<file path="src/rtl/dac_x0504_pkg.sv">
// Shared constants and types for the DACx0504 update sequencer.
package dac_x0504_pkg;

  // DACx0504 register map (downstream addresses)
  localparam logic [3:0] DAC_NOP     = 4'h0;
  localparam logic [3:0] DAC_DEVID   = 4'h1;
  localparam logic [3:0] DAC_SYNC    = 4'h2;
  localparam logic [3:0] DAC_CONFIG  = 4'h3;
  localparam logic [3:0] DAC_GAIN    = 4'h4;
  localparam logic [3:0] DAC_TRIGGER = 4'h5;
  localparam logic [3:0] DAC_BRDCAST = 4'h6;
  localparam logic [3:0] DAC_STATUS  = 4'h7;
  localparam logic [3:0] DAC_DAC0    = 4'h8;
  localparam logic [3:0] DAC_DAC1    = 4'h9;
  localparam logic [3:0] DAC_DAC2    = 4'hA;
  localparam logic [3:0] DAC_DAC3    = 4'hB;

  // TRIGGER register value that pulses LDAC
  localparam logic [15:0] LDAC_VAL = 16'h0010;

  // Local register offsets (OPB_ADDR[4] = 1)
  localparam logic [3:0] REG_CTRL   = 4'h0;
  localparam logic [3:0] REG_PERIOD = 4'h1;
  localparam logic [3:0] REG_STATUS = 4'h2;
  localparam logic [3:0] REG_SP0    = 4'h4;
  localparam logic [3:0] REG_SP1    = 4'h5;
  localparam logic [3:0] REG_SP2    = 4'h6;
  localparam logic [3:0] REG_SP3    = 4'h7;

  typedef enum logic [1:0] {
    S_IDLE  = 2'd0,
    S_ISSUE = 2'd1,
    S_GAP   = 2'd2
  } sched_state_t;

  // Index of the lowest set bit of a channel mask (0 when the mask is empty)
  function automatic logic [1:0] lowest_set(input logic [3:0] m);
    logic [1:0] r;
    r = 2'd0;
    if (m[0])      r = 2'd0;
    else if (m[1]) r = 2'd1;
    else if (m[2]) r = 2'd2;
    else if (m[3]) r = 2'd3;
    return r;
  endfunction

endpackage

</file>
<file path="src/rtl/dac_x0504_seq_ctrl_timer.sv">
// Period counter with one-shot merge; emits a single-cycle registered frame_req.
module dac_seq_timer (
  input  logic        OPB_CLK,
  input  logic        OPB_RST,
  input  logic        enable,
  input  logic [31:0] period,
  input  logic        one_shot,
  output logic        frame_req
);

  logic [31:0] cnt;
  logic        run;
  logic        tc;

  // The counter only runs with a non-zero period; >= tolerates PERIOD shrinking mid-count
  always_comb begin
    run = enable && (period != 32'd0);
    tc  = run && (cnt >= (period - 32'd1));
  end

  // Count PERIOD cycles, reload at terminal count, merge the one-shot request
  always_ff @(posedge OPB_CLK or posedge OPB_RST) begin
    if (OPB_RST) begin
      cnt       <= 32'd0;
      frame_req <= 1'b0;
    end else begin
      frame_req <= tc || one_shot;
      if (!run || tc) cnt <= 32'd0;
      else            cnt <= cnt + 32'd1;
    end
  end

endmodule

</file>
<file path="src/rtl/dac_x0504_seq_ctrl.sv">
// DACx0504 update sequencer and access arbiter: periodic shadowed channel frames
// ending in an LDAC trigger, interleaved with host pass-through accesses, with
// every downstream access spaced XFER_GAP cycles apart.
module dac_x0504_seq_ctrl
  import dac_x0504_pkg::*;
#(
  parameter int unsigned XFER_GAP   = 256,
  parameter logic [31:0] PERIOD_RST = 32'd100000
) (
  input  logic        OPB_CLK,
  input  logic        OPB_RST,
  input  logic [31:0] OPB_ADDR,
  input  logic [31:0] OPB_DI,
  input  logic        OPB_WE,
  input  logic        OPB_RE,
  output logic [31:0] OPB_DO,
  output logic [31:0] DIF_ADDR,
  output logic [31:0] DIF_DI,
  output logic        DIF_WE,
  output logic        DIF_RE,
  input  logic [31:0] DIF_DO,
  output logic        SEQ_BUSY
);

  localparam int unsigned      GW       = $clog2(XFER_GAP + 1);
  localparam logic [GW-1:0]    GAP_LOAD = GW'(XFER_GAP - 1);

  // Local registers
  logic        ctrl_en, ctrl_os;
  logic [3:0]  ctrl_mask;
  logic [31:0] period_r;
  logic [15:0] sp [4];
  logic        st_ovr, st_drop;
  logic [7:0]  st_dcnt;
  logic [31:0] loc_rdata;

  // Scheduler state
  sched_state_t state;
  logic [GW-1:0] gap_cnt;
  logic [3:0]    iss_addr;
  logic [15:0]   iss_data;
  logic          iss_trig;
  logic          pend_vld, pend_we;
  logic [3:0]    pend_addr;
  logic [15:0]   pend_data;
  logic [3:0]    rem_mask;
  logic          trig_left;
  logic [15:0]   shadow [4];

  // Combinational decode
  logic        frame_req;
  logic        loc_we, host_acc, host_avail, frame_start, frame_avail;
  logic        go, sel_host, ovr_set, drop_set;
  logic [3:0]  fmask, ch_bit, f_addr, h_addr;
  logic [1:0]  ch;
  logic        f_trig, h_we;
  logic [15:0] f_data, h_data;
  logic        unused_addr;

  assign unused_addr = &{1'b0, OPB_ADDR[31:5]};

  dac_seq_timer u_timer (
    .OPB_CLK   (OPB_CLK),
    .OPB_RST   (OPB_RST),
    .enable    (ctrl_en),
    .period    (period_r),
    .one_shot  (ctrl_os),
    .frame_req (frame_req)
  );

  // Arbitration and next-word selection; the pending host access always wins a slot
  always_comb begin
    loc_we      = OPB_WE && OPB_ADDR[4];
    host_acc    = (OPB_WE || OPB_RE) && !OPB_ADDR[4];
    host_avail  = pend_vld || host_acc;
    frame_start = frame_req && !SEQ_BUSY && (ctrl_mask != 4'h0);
    ovr_set     = frame_req && SEQ_BUSY;
    drop_set    = host_acc && pend_vld;
    fmask       = frame_start ? ctrl_mask : rem_mask;
    frame_avail = frame_start || trig_left;
    go          = (state == S_IDLE) && (gap_cnt == '0) && (host_avail || frame_avail);
    sel_host    = host_avail;
    ch          = lowest_set(fmask);
    ch_bit      = 4'b0001 << ch;
    f_trig      = (fmask == 4'h0);
    f_addr      = f_trig ? DAC_TRIGGER : {2'b10, ch};
    f_data      = f_trig ? LDAC_VAL : (frame_start ? sp[ch] : shadow[ch]);
    h_we        = pend_vld ? pend_we   : OPB_WE;
    h_addr      = pend_vld ? pend_addr : OPB_ADDR[3:0];
    h_data      = pend_vld ? pend_data : OPB_DI[15:0];
  end

  // Local register read mux and host read data path
  always_comb begin
    loc_rdata = 32'h0;
    case (OPB_ADDR[3:0])
      REG_CTRL:   loc_rdata = {24'h0, ctrl_mask, 2'b00, ctrl_os, ctrl_en};
      REG_PERIOD: loc_rdata = period_r;
      REG_STATUS: loc_rdata = {16'h0, st_dcnt, 6'h0, st_drop, st_ovr};
      REG_SP0:    loc_rdata = {16'h0, sp[0]};
      REG_SP1:    loc_rdata = {16'h0, sp[1]};
      REG_SP2:    loc_rdata = {16'h0, sp[2]};
      REG_SP3:    loc_rdata = {16'h0, sp[3]};
      default:    loc_rdata = 32'h0;
    endcase
    OPB_DO   = OPB_ADDR[4] ? loc_rdata : DIF_DO;
    DIF_ADDR = (state == S_ISSUE) ? {28'h0, iss_addr} : {28'h0, OPB_ADDR[3:0]};
    DIF_DI   = {16'h0, iss_data};
  end

  // Host-writable CTRL/PERIOD/SETPOINT registers and sticky status flags
  always_ff @(posedge OPB_CLK or posedge OPB_RST) begin
    if (OPB_RST) begin
      ctrl_en   <= 1'b0;
      ctrl_os   <= 1'b0;
      ctrl_mask <= 4'h0;
      period_r  <= PERIOD_RST;
      sp[0]     <= 16'h0;
      sp[1]     <= 16'h0;
      sp[2]     <= 16'h0;
      sp[3]     <= 16'h0;
      st_ovr    <= 1'b0;
      st_drop   <= 1'b0;
      st_dcnt   <= 8'h0;
    end else begin
      ctrl_os <= 1'b0;
      if (loc_we) begin
        case (OPB_ADDR[3:0])
          REG_CTRL: begin
            ctrl_en   <= OPB_DI[0];
            ctrl_os   <= OPB_DI[1];
            ctrl_mask <= OPB_DI[7:4];
          end
          REG_PERIOD: period_r <= OPB_DI;
          REG_SP0:    sp[0]    <= OPB_DI[15:0];
          REG_SP1:    sp[1]    <= OPB_DI[15:0];
          REG_SP2:    sp[2]    <= OPB_DI[15:0];
          REG_SP3:    sp[3]    <= OPB_DI[15:0];
          default: ;
        endcase
      end
      if (ovr_set)
        st_ovr <= 1'b1;
      else if (loc_we && (OPB_ADDR[3:0] == REG_STATUS) && OPB_DI[0])
        st_ovr <= 1'b0;
      if (drop_set)
        st_drop <= 1'b1;
      else if (loc_we && (OPB_ADDR[3:0] == REG_STATUS) && OPB_DI[1])
        st_drop <= 1'b0;
      if (drop_set && (st_dcnt != 8'hFF))
        st_dcnt <= st_dcnt + 8'd1;
    end
  end

  // Slot scheduler: pending buffer, frame progress and registered downstream strobes
  always_ff @(posedge OPB_CLK or posedge OPB_RST) begin
    if (OPB_RST) begin
      state     <= S_IDLE;
      gap_cnt   <= '0;
      DIF_WE    <= 1'b0;
      DIF_RE    <= 1'b0;
      iss_addr  <= 4'h0;
      iss_data  <= 16'h0;
      iss_trig  <= 1'b0;
      pend_vld  <= 1'b0;
      pend_we   <= 1'b0;
      pend_addr <= 4'h0;
      pend_data <= 16'h0;
      SEQ_BUSY  <= 1'b0;
      rem_mask  <= 4'h0;
      trig_left <= 1'b0;
      shadow[0] <= 16'h0;
      shadow[1] <= 16'h0;
      shadow[2] <= 16'h0;
      shadow[3] <= 16'h0;
    end else begin
      DIF_WE <= 1'b0;
      DIF_RE <= 1'b0;
      // A host access that is not issued straight away parks in the pending buffer
      if (host_acc && !pend_vld && !(go && sel_host)) begin
        pend_vld  <= 1'b1;
        pend_we   <= OPB_WE;
        pend_addr <= OPB_ADDR[3:0];
        pend_data <= OPB_DI[15:0];
      end
      if (frame_start) begin
        shadow    <= sp;
        rem_mask  <= ctrl_mask;
        trig_left <= 1'b1;
        SEQ_BUSY  <= 1'b1;
      end
      case (state)
        S_IDLE: begin
          if (go) begin
            state   <= S_ISSUE;
            gap_cnt <= GAP_LOAD;
            if (sel_host) begin
              DIF_WE   <= h_we;
              DIF_RE   <= !h_we;
              iss_addr <= h_addr;
              iss_data <= h_data;
              iss_trig <= 1'b0;
              if (pend_vld) pend_vld <= 1'b0;
            end else begin
              DIF_WE   <= 1'b1;
              iss_addr <= f_addr;
              iss_data <= f_data;
              iss_trig <= f_trig;
              if (f_trig) trig_left <= 1'b0;
              else        rem_mask  <= fmask & ~ch_bit;
            end
          end
        end
        S_ISSUE: begin
          // The gap counter already covers the strobe cycle, so issues land XFER_GAP apart
          state   <= S_GAP;
          gap_cnt <= gap_cnt - GW'(1);
          if (iss_trig) SEQ_BUSY <= 1'b0;
        end
        S_GAP: begin
          gap_cnt <= gap_cnt - GW'(1);
          if (gap_cnt == GW'(1)) state <= S_IDLE;
        end
        default: state <= S_IDLE;
      endcase
    end
  end

endmodule

</file>
<file path="config.mk">
export PLATFORM = asap7
export DESIGN_NAME = dac_x0504_seq_ctrl
export DESIGN_NICKNAME = d
export VERILOG_FILES = /design/src/rtl/dac_x0504_pkg.sv /design/src/rtl/dac_x0504_seq_ctrl_timer.sv /design/src/rtl/dac_x0504_seq_ctrl.sv
export SDC_FILE = /design/constraint.sdc
export NUM_CORES = 1
export LEC_CHECK = 0
export ABC_AREA = 1
export BUFFER_PORTS_ARGS = -buffer_cell BUFx2_ASAP7_75t_R
export CAP_MARGIN = 30
export CORE_MARGIN = 1.2
export CORE_UTILIZATION = 50
export CORNER = TC
export DETAILED_ROUTE_END_ITERATION = 10
export PLACE_DENSITY = 0.74
export RECOVER_POWER = 25
export SLEW_MARGIN = 25
export SYNTH_ARGS = -nofsm -noshare
export SYNTH_HDL_FRONTEND = slang
export SYNTH_HIERARCHICAL = 1
export SYNTH_MINIMUM_KEEP_SIZE = 0
export SYNTH_SLANG_ARGS = --single-unit
</file>
<file path="constraint.sdc">
# times in ps, capacitances in fF
create_clock -name OPB_CLK -period 1020 [get_ports OPB_CLK]
set_clock_uncertainty 10 [all_clocks]
set_input_delay 204 -clock OPB_CLK [delete_from_list [all_inputs] [get_ports OPB_CLK]]
set_output_delay 204 -clock OPB_CLK [all_outputs]
set_load 5 [all_outputs]
</file>
==> results of run 1 <==
-- logic make-up (layout without fill, tap and decap cells) --
| group | count (synthesis) | count (layout) | share of synthesized area [%] |
|---|---|---|---|
| other | 3 | 315 | 0.0502 |
| AND/OR/NAND/NOR | 771 | 771 | 28.0 |
| AO/OA/AOI/OAI | 532 | 532 | 21.5 |
| flip-flops | 271 | 271 | 39.3 |
| XOR/XNOR | 49 | 49 | 3.00 |
| buffers and inverters | 374 | 421 | 8.10 |
| adder cells (fa/ha/maj) | 2 | 2 | 0.100 |
-- layer usage --
metal	vias up	routed length (um)
M1	6740	-
M2	10100	2040
M3	1230	2770
M4	156	754
M5	0	162
M6	0	0
M7	-	0
-- where the power goes --
group	switching, uW	internal [uW]	total (uW)	leakage [uW]
Combinational	197	134	331	0.142
Clock	114	124	238	0.00965
Sequential	48.8	327	376	0.0462
Total	360	586	946	0.198
-- layout make-up --
cell class	instances	area, um^2	share of cell area [%]
Tie cell	315	13.8	4.78
Multi-Input combinational cell	1354	138	47.7
Tap cell	168	4.90	1.70
Clock inverter	4	0.598	0.207
Sequential cell	271	103	35.6
Inverter	242	10.7	3.71
Timing Repair Buffer	150	12.2	4.24
Clock buffer	25	6.04	2.09
-- sequential cells by signal, summed over array words and instances (netlist names), 2 cells and up --
name         flops
shadow          64
sp              64
period_r        32
u_timer/cnt     32
iss_data        16
pend_data       16
gap_cnt          9
st_dcnt          8
ctrl_mask        4
iss_addr         4
pend_addr        4
rem_mask         4
state            2
-- through the flow --
stage	total power, uW	instance area (um^2)
finish	946	288
global route	976	288
CTS	943	287
detailed placement	707	281
global placement	702	281
floorplan	673	275
-- worst reg2reg max path, stage by stage (launching register included) --
cell,delay [ps]
DFFASRHQNx1,82
AND2x2,39
OAI21x1,9
BUFx2,197
AOI21x1,80
OAI21x1,66
NAND2x2,50
BUFx12f,37
BUFx12f,29
BUFx6f,49
NAND2x1,79
OAI21x1,19
OAI21x1,22
NAND3x1,18
AOI21x1,15
-- cell usage in the layout, fill, tap and decap left out, types with 3 or more instances in the layout --
cell / n
BUFx6f: 5
DFFASRHQNx1: 271
BUFx2: 134
BUFx16f: 14
XOR2x2: 42
AO221x1: 8
NAND3x1: 21
AO22x1: 5
OAI21x1: 116
AND2x2: 79
AOI22x1: 8
TIELOx1: 44
XNOR2x2: 7
OA211x2: 20
OAI22x1: 12
NOR2x1: 290
NAND2x2: 15
AOI21x1: 89
INVx2: 4
AND3x1: 47
BUFx8: 6
NAND2x1: 240
AO21x1: 237
TIEHIx1: 271
INVx1: 236
OA21x2: 19
OR3x1: 23
INVx3: 3
AO32x1: 4
BUFx3: 12
OA22x2: 14
OR4x1: 3
NOR2x2: 45
-- final timing paths --
path	endpoint	slack (ps)	cells past startpoint
setup / recovery	iss_data[11]	193	14
hold / removal	iss_addr[2]	50	1
setup reg to reg	iss_data[11]	193	14
hold reg to reg	iss_addr[2]	50	1
max in group asynchronous	period_r[5]	324	4
min in group asynchronous	u_timer/cnt[9]	160	3
==> results.md, run 1 <==
- Static leakage: slightly below 0.2 uW
- Reg-to-Reg Start: SEQ_BUSY
- Crit path arrival time: ~880 ps
- Final worst slack: 193 ps
- Drt first pass iters: 5
- CP dominant cell by count: OAI21x1
- Buf/Inv on CP: 4
- Global-route wire length before repair: between 8000 and 9000 um
- Final ANT Viol Nets: 0
- CP Max Fanout: ~110
- H-Tree Level Count: 1
- Relative slew margins: -91.2%
- GRT overflow: 0
- Synth warn: 33
- Routed WL per cell: around 2.3 um
- Unique masters post-synth: 40
- Ys async rst share: 100%
- Site Rows: 84
- Residual DRC count: 0
- Maximum vdd drop: roughly 1.3 mV
- Hold Crit Start: iss_addr[2]
- Die width: around 25 um
- Vias in the first global route: between 15000 and 20000
- RSZ-0062 raised after global routing: false
- Total negative slack: 0 ps
- Grt M3 use: 21.6%
- Maxcap violations: 2
- Max Transition Viols Final: 180
- Initial Util: between 50 and 60%
- Num ports: 199
- Busiest grt layer: M2
- Pre-CTS setup slack: between 200 and 300 ps
- Setup bufs post-CTS: 0
- Final Core Density: 55.8%
- Dominant synthesized flop cell: DFFASRHQNx1
- Core Area: between 500 and 600 um^2
- WS Path Type: reg -> reg
- DP HPWL: 4150 um
- CP max stage delay: approximately 200 ps
- 1st-iter DRT viols: 388
- Total GRT Usage: a little over a tenth
- CTS tree: done
- Die area: 639 um^2
- Sequential cell area fraction in the yosys report: between 30% and 40%
- Area growth syn-to-layout: 10.3%
- GR Util M2: 25.6%
- Most common cell in the netlist: NOR2x1
- Post-CTS sizing: 0
- CP required: approximately 1100 ps
- Post-CTS Hold Buffers: 0
- Die height: between 20 and 30 um
- M4 Use GR: between 3 and 4%
- Synth top area share: between 30% and 40%
- Final Hold Fails: 0
- Largest net degree at the start of global routing: 112
- Yosys reg bits: approximately 270
- Power Density: 3280 nW/um^2
- Synth Area per Inst: about 0.13 um^2
- Hold Path Class: reg -> reg
- Worst-Margin Slew: 612 ps
- Max Clk Rate: ~1200 MHz
- Status: complete, but fails checks
- Yosys top cell by area: DFFASRHQNx1
- Min Tclk post-route: around 830 ps
- FILL cells: between 2000 and 3000
- IO Port Bufs: approximately 130
- ANT cells: 0
- Root Buffer: BUFx8
- CP top delay family: buffers and inverters
- Clk slew on worst S/H paths: around 17 ps
- CTS Buf Count: 17
- DRT Wirelength: ~5700 um
- Mapped cell area: ~260 um^2
- Share of cells above drive strength 1: 18.3%
- Worst skew pair latency: 91 ps
- CTS max path bufs: 3
- Routability cong.: ~0.60
- CP Cell Sequence: AND2x2 -> OAI21x1 -> BUFx2 -> AOI21x1 -> OAI21x1 -> NAND2x2 -> BUFx12f -> BUFx12f -> BUFx6f -> NAND2x1 -> OAI21x1 -> OAI21x1 -> NAND3x1 -> AOI21x1
- Total number of vias: between 15000 and 20000
- Hold Slack: around 50 ps
- Final std cells w/o fill: about 2500
- DP Cell Count: ~2500
- Setup violators final: 0
- CP endpoint kind: flop
- Synth cell count leaders: NOR2x1, DFFASRHQNx1, NAND2x1
- Slowest cell on crit path: BUFx2
- Worst Setup SP: SEQ_BUSY
- Fin crit share: about four fifths
- Failing checks: capacitance limit, slew limit
- Post-Synthesis Cells: approximately 2000
- CP startpoint kind: flop
- Drt via density: a little over 7
- Main area contributors after synthesis: DFFASRHQNx1, NOR2x1, NAND2x1, AO21x1, OAI21x1
- CTS sink count: approximately 270
- Fin nets: ~2500
No activity file was read; power rests on OpenSTA's default activity.
==> inputs of run 2 (changes only) <==
Settings changed: PLACE_DENSITY 0.74 to 0.71.
Clock period 1020 ps to 830 ps, I/O delays scaled along.
==> run 2 against run 1 <==
- the run now ends clean
- sequential share of layout area is essentially flat
- via count down 0.71%
- die area unchanged
- total power rose by 23%
- combinational power is 23% higher
- first-iteration DRC count increased by 19%
- wire length up 0.77%
- setup slack worse by 28 ps
- sequential power grew 23%
- non-clock buffer count increased by 4
- clock-buffer cell count fell by 2
==> results.md, run 2 (synthesis gave the netlist of run 1 again) <==
- Min Tclk post-route: roughly 670 ps
- Drt via density: 7.17 (-0.79%)
- CP Max Fanout: 11 (-90%)
- Top Registers: shadow (64), sp (64)
- R2R Setup Slk: 217 ps (+23 ps)
- Global-route wire length before repair: 8900 um (+0.39%)
- Footprint of the multi-input gates: 138 um^2 (unchanged)
- CTS max path bufs: 3 (unchanged)
- Power Density: 4020 nW/um^2 (+23%)
- Fin nets: 2455 (+0.16%)
- Final Core Density: 55.8% (about the same)
- Static leakage: 0.198 uW (+0.40%)
- RSZ-0062 raised after global routing: false
- CTS tree: done
- Worst skew pair latency: 88 ps (-3 ps)
- Vias in the first global route: 16700 (-0.53%)
- CTS sink count: 271 (unchanged)
- DRT Wirelength: 5780 um (+0.77%)
- Die width: 25.3 um (unchanged)
- Sequential group share of total power: 39.8% (about the same)
- Post-CTS Hold Buffers: 0 (unchanged)
- CP startpoint kind: input port
- Core Area: 517 um^2 (unchanged)
- Total negative slack: 0 ps (unchanged)
- Post-CTS sizing: 0 (unchanged)
- Internal: 717 uW (+22%)
- Final ANT Viol Nets: 0 (unchanged)
- Status: completed
- Largest net degree at the start of global routing: 109 (-2.7%)
- ANT cells: 0 (unchanged)
- Area growth syn-to-layout: 10.3% (about the same)
- H-Tree Level Count: 1 (unchanged)
- Fin crit share: about four fifths
- Setup bufs post-CTS: 0 (unchanged)
- Max Clk Rate: roughly 1500 MHz
- Maxcap violations: 0 (-2)
- Crit path arrival time: 489 ps (-389 ps)
- Num ports: 199 (unchanged)
- Share of cells above drive strength 1: 18.4% (+0.069 points)
- Site Rows: 84 (unchanged)
- Final Hold Fails: 0 (unchanged)
- Register area: 103 um^2 (unchanged)
- Total number of vias: 18100 (-0.71%)
- Max Transition Viols Final: 0 (-100%)
- 1st-iter DRT viols: 462 (+19%)
- CTS Buf Count: 17 (unchanged)
- CP required: 654 ps (-417 ps)
- WS Path Type: in -> out
- Setup violators final: 0 (unchanged)
- Initial Util: 50.6% (unchanged)
- CP endpoint kind: primary output
- Maximum vdd drop: 1.49 mV (+18%)
- GRT overflow: 0 (unchanged)
- Commonest non-fill, non-tap cell in the layout: NOR2x1
- Die height: 25.3 um (unchanged)
- Clock power frac: 25.2% (about the same)
- Leading cell types in the layout, fill and taps excluded: NOR2x1, DFFASRHQNx1, TIEHIx1
- Clk slew on worst S/H paths: 18 ps (about the same)
- DP HPWL: 4240 um (+2.1%)
- Die area: 639 um^2 (unchanged)
- Total GRT Usage: 10.7% (+0.053 points)
- Worst-Margin Slew: 236 ps (-376 ps)
- Residual DRC count: 0 (unchanged)
- Comb pwr share: 35.0% (about the same)
- Switching share of power: 38.1% (+0.12 points)
- Routability cong.: 0.589 (-1.2%)
- IO Port Bufs: 127 (unchanged)
- Hold Path Class: reg -> reg
- DP Cell Count: 2499 (+0.16%)
- Routed WL per cell: 2.28 um (+0.69%)
- FILL cells: 2689 (+0.56%)
- Drt first pass iters: 4 (-1)
- Root Buffer: BUFx8
- Final std cells w/o fill: 2531 (+0.079%)
- Net Sw Power: 442 uW (+23%)
- Relative slew margins: 26.3% (+120 points)
[run 2: worst max-delay path: stages]
cell,delay [ps]
BUFx2,20
INVx1,14
NOR2x1,29
AND3x1,56
INVx1,64
OA22x2,42
NAND2x1,12
OA21x2,23
AO21x1,23
BUFx2,33
[run 2: area by class of cell]
cell class	instances	share of cell area [%]
flip-flops and latches	271	35.6
well taps	168	1.70
multi-input cells	1354	47.7
tie cells	315	4.78
inverters	242	3.71
repair buffers	154	4.31
clock inverters	4	0.152
clock buffers	23	2.04
[run 2: path summary, 6_finish.rpt]
path                              from              end  cells after the start
min in group asynchronous      OPB_RST     period_r[28]                      2
hold reg to reg            iss_addr[2]      iss_addr[2]                      1
max in group asynchronous      OPB_RST     period_r[15]                      5
setup reg to reg           period_r[2]  u_timer/cnt[20]                     17
hold / removal             iss_addr[2]      iss_addr[2]                      1
setup / recovery           OPB_ADDR[2]        OPB_DO[6]                     10
[run 2: power by group through the flow]
stage	clock [uW]	combinational, uW	sequential [uW]
after global routing	304	425	466
final	292	406	461
after floorplan	0	365	462
after detailed placement	0	402	469
after CTS	295	403	462
after global placement	0	396	468
[run 2: per-layer routing]
layer / wire (um) / global-route usage, % / share of wire (%)
M2: 2140 / 26.0 / 37
M3: 2800 / 22.0 / 48
M4: 696 / 2.77 / 12
M5: 142 / 1.67 / 2.5
M6: 0 / 0 / 0
M7: 0 / 0 / 0
[run 2: metrics by stage]
stage | total power, uW | area, um^2 | hold slack (ps) | worst slack [ps]
final | 1160 | 288 | 49.5 | 165
after global routing | 1200 | 288 | 51.0 | 154
after CTS | 1160 | 288 | 49.5 | 171
after detailed placement | 871 | 281 | 49.3 | 171
after global placement | 864 | 281 | 48.6 | 172
after floorplan | 827 | 275 | 46.7 | 196
==> inputs of run 3 (changes only) <==
Clock period 830 ps to 633 ps, I/O delays scaled along.
==> run 3 against run 2 <==
- critical path depth up 8
- first-iteration DRC count down 16%
- clock-buffer cell count up 1
- largest power group unchanged
- core utilization up 0.22 points
- sequential share of layout area down 0.14 points
- sequential cell count unchanged
- final cell count up 0.43%
- global-route usage about the same
- the flow now finishes with violations (slew limit)
- register-to-register slack worse by 150 ps
==> results.md, run 3 (synthesis gave the netlist of run 1 again) <==
- CTS max path bufs: 3 (unchanged)
- Worst skew pair latency: 89 ps (about the same)
- Min Tclk post-route: between 500 and 600 ps
- Root Buffer: BUFx8
- Top routing layer used: M5
- Worst R2R Path Depth: 18 (+1)
- Initial Util: 50.6% (unchanged)
- Top Registers: shadow (64), sp (64)
- Relative slew margins: -24.7% (-51 points)
- CP endpoint kind: flop
- Global-route wire length before repair: 8880 um (-0.20%)
- Hold Path Class: in -> reg
- Die area: 639 um^2 (unchanged)
- CTS sink count: 271 (unchanged)
- Crit Reg-Reg Endpoint: u_timer/cnt[18]
- Max Transition Viols Final: 43 (+43)
- CP startpoint kind: flop
- CP required: 688 ps (+34 ps)
- Power Density: 5250 nW/um^2 (+31%)
- Post-CTS sizing: 0 (unchanged)
- Leading cell types in the layout, fill and taps excluded: NOR2x1, DFFASRHQNx1, TIEHIx1
- Clk slew on worst S/H paths: 16 ps (-2 ps)
- IO Port Bufs: 127 (unchanged)
- Share of cells above drive strength 1: 18.8% (+0.38 points)
- Setup bufs post-CTS: 0 (unchanged)
- Final Core Density: 56.0% (+0.22 points)
- M2 WL: 2100 um (-2.1%)
- Max Clk Rate: 1770 MHz
- Drt first pass iters: 4 (unchanged)
- Placed inst area: 282 um^2 (+0.34%)
- Fin crit share: between 80% and 90%
- Final Cell Area: 290 um^2 (+0.39%)
- DP HPWL: 4230 um (-0.14%)
- Largest net degree at the start of global routing: 104 (-4.6%)
- ANT cells: 0 (unchanged)
- Site Rows: 84 (unchanged)
- 1st-iter DRT viols: 388 (-16%)
- Core Area: 517 um^2 (unchanged)
- Maximum vdd drop: 2.14 mV (+44%)
- Final Hold Fails: 0 (unchanged)
- Worst Setup SP: period_r[2]
- Reg-to-Reg Start: period_r[2]
- Setup violators final: 0 (unchanged)
- CTS tree: done
- H-Tree Level Count: 1 (unchanged)
- Total GRT Usage: 10.7% (+0.017 points)
- Die height: 25.3 um (unchanged)
- R2R Setup Slk: 67 ps (-149 ps)
- WS Path Type: reg -> reg
- RSZ-0062 raised after global routing: false
- Failing checks: slew limit
- Residual DRC count: 0 (unchanged)
- Vias in the first global route: 16700 (+0.072%)
- M3 routed WL: 2860 um (+2.4%)
- Routed WL per cell: 2.28 um (-0.29%)
- Routability cong.: 0.587 (-0.24%)
- DRT Wirelength: 5790 um (+0.14%)
- Final std cells w/o fill: 2542 (+0.43%)
- Total number of vias: 18200 (+0.11%)
- M4 WL post-DR: 693 um (-0.43%)
- Total power: 1520 uW (+31%)
- Crit path arrival time: 621 ps (+132 ps)
- Worst-Margin Slew: 399 ps (+163 ps)
- GRT overflow: 0 (unchanged)
- Status: complete, but fails checks
- CTS Buf Count: 17 (unchanged)
- Cell depth of the worst hold path: 2 (+1)
- CP Max Fanout: 22 (+11)
- Static leakage: 0.201 uW (+1.4%)
- Area growth syn-to-layout: 10.7%
- Commonest non-fill, non-tap cell in the layout: NOR2x1
- Worst Setup EP: u_timer/cnt[18]
- Die width: 25.3 um (unchanged)
- Total negative slack: 0 ps (unchanged)
- Final ANT Viol Nets: 0 (unchanged)
- FILL cells: 2770 (+3.0%)
- Num ports: 199 (unchanged)
- Maxcap violations: 0 (unchanged)
- Fin nets: 2464 (+0.37%)
- Post-CTS Hold Buffers: 0 (unchanged)
- Drt via density: 7.14 (-0.32%)
- DP Cell Count: 2510 (+0.44%)
## run 3: where the power goes
part           switching [uW]  total, uW  internal (uW)
clock                     185        384            199
combinational             318        532            214
sequential               77.2        605            528
## run 3: layout make-up
type                            instances  area [um^2]  share of cell area (%)
Multi-Input combinational cell       1354          138                    47.5
Sequential cell                       271          103                    35.5
Timing Repair Buffer                  163         13.4                    4.64
Inverter                              242         10.7                    3.70
Tie cell                              315         13.8                    4.76
Clock inverter                          5        0.481                   0.166
Tap cell                              168         4.90                    1.69
Clock buffer                           24         5.96                    2.06
## run 3: how the worst min path moves through the flow
stage | from | endpoint | slack, ps
floorplan | iss_addr[0] | iss_addr[0] | 47
global placement | iss_addr[2] | iss_addr[2] | 49
detailed placement | iss_addr[2] | iss_addr[2] | 49
CTS | OPB_DI[28] | period_r[28] | 44
global route | OPB_DI[29] | period_r[29] | 41
finish | OPB_DI[20] | period_r[20] | 48
## run 3: layer usage
metal  up-vias  track usage [%]
M5           0             1.76
M1        6766                -
M6           0                0
M2       10100             25.9
M4         140             2.32
M7           -                0
M3        1135             22.4
## run 3: metrics by stage
stage               worst slack (ps)  hold slack [ps]
floorplan                       38.8             46.7
global placement                78.5             48.8
detailed placement              75.9             48.7
CTS                             76.2             43.9
global route                    55.8             41.5
finish                          67.5             47.9
## run 3: worst max-delay path, cell delays in order, from the launching register on
cell and delay, ps:
DFFASRHQNx1 64, INVx1 38, NOR2x2 29, NAND2x2 28, NOR2x2 32, NAND2x2 38
NOR2x2 28, NAND2x2 24, OAI21x1 16, AOI21x1 25, NOR2x2 22, NAND2x2 18
NOR2x2 18, NAND2x2 19, NOR2x2 14, NOR2x2 15, NAND3x2 11, BUFx6f 32
NOR2x2 19
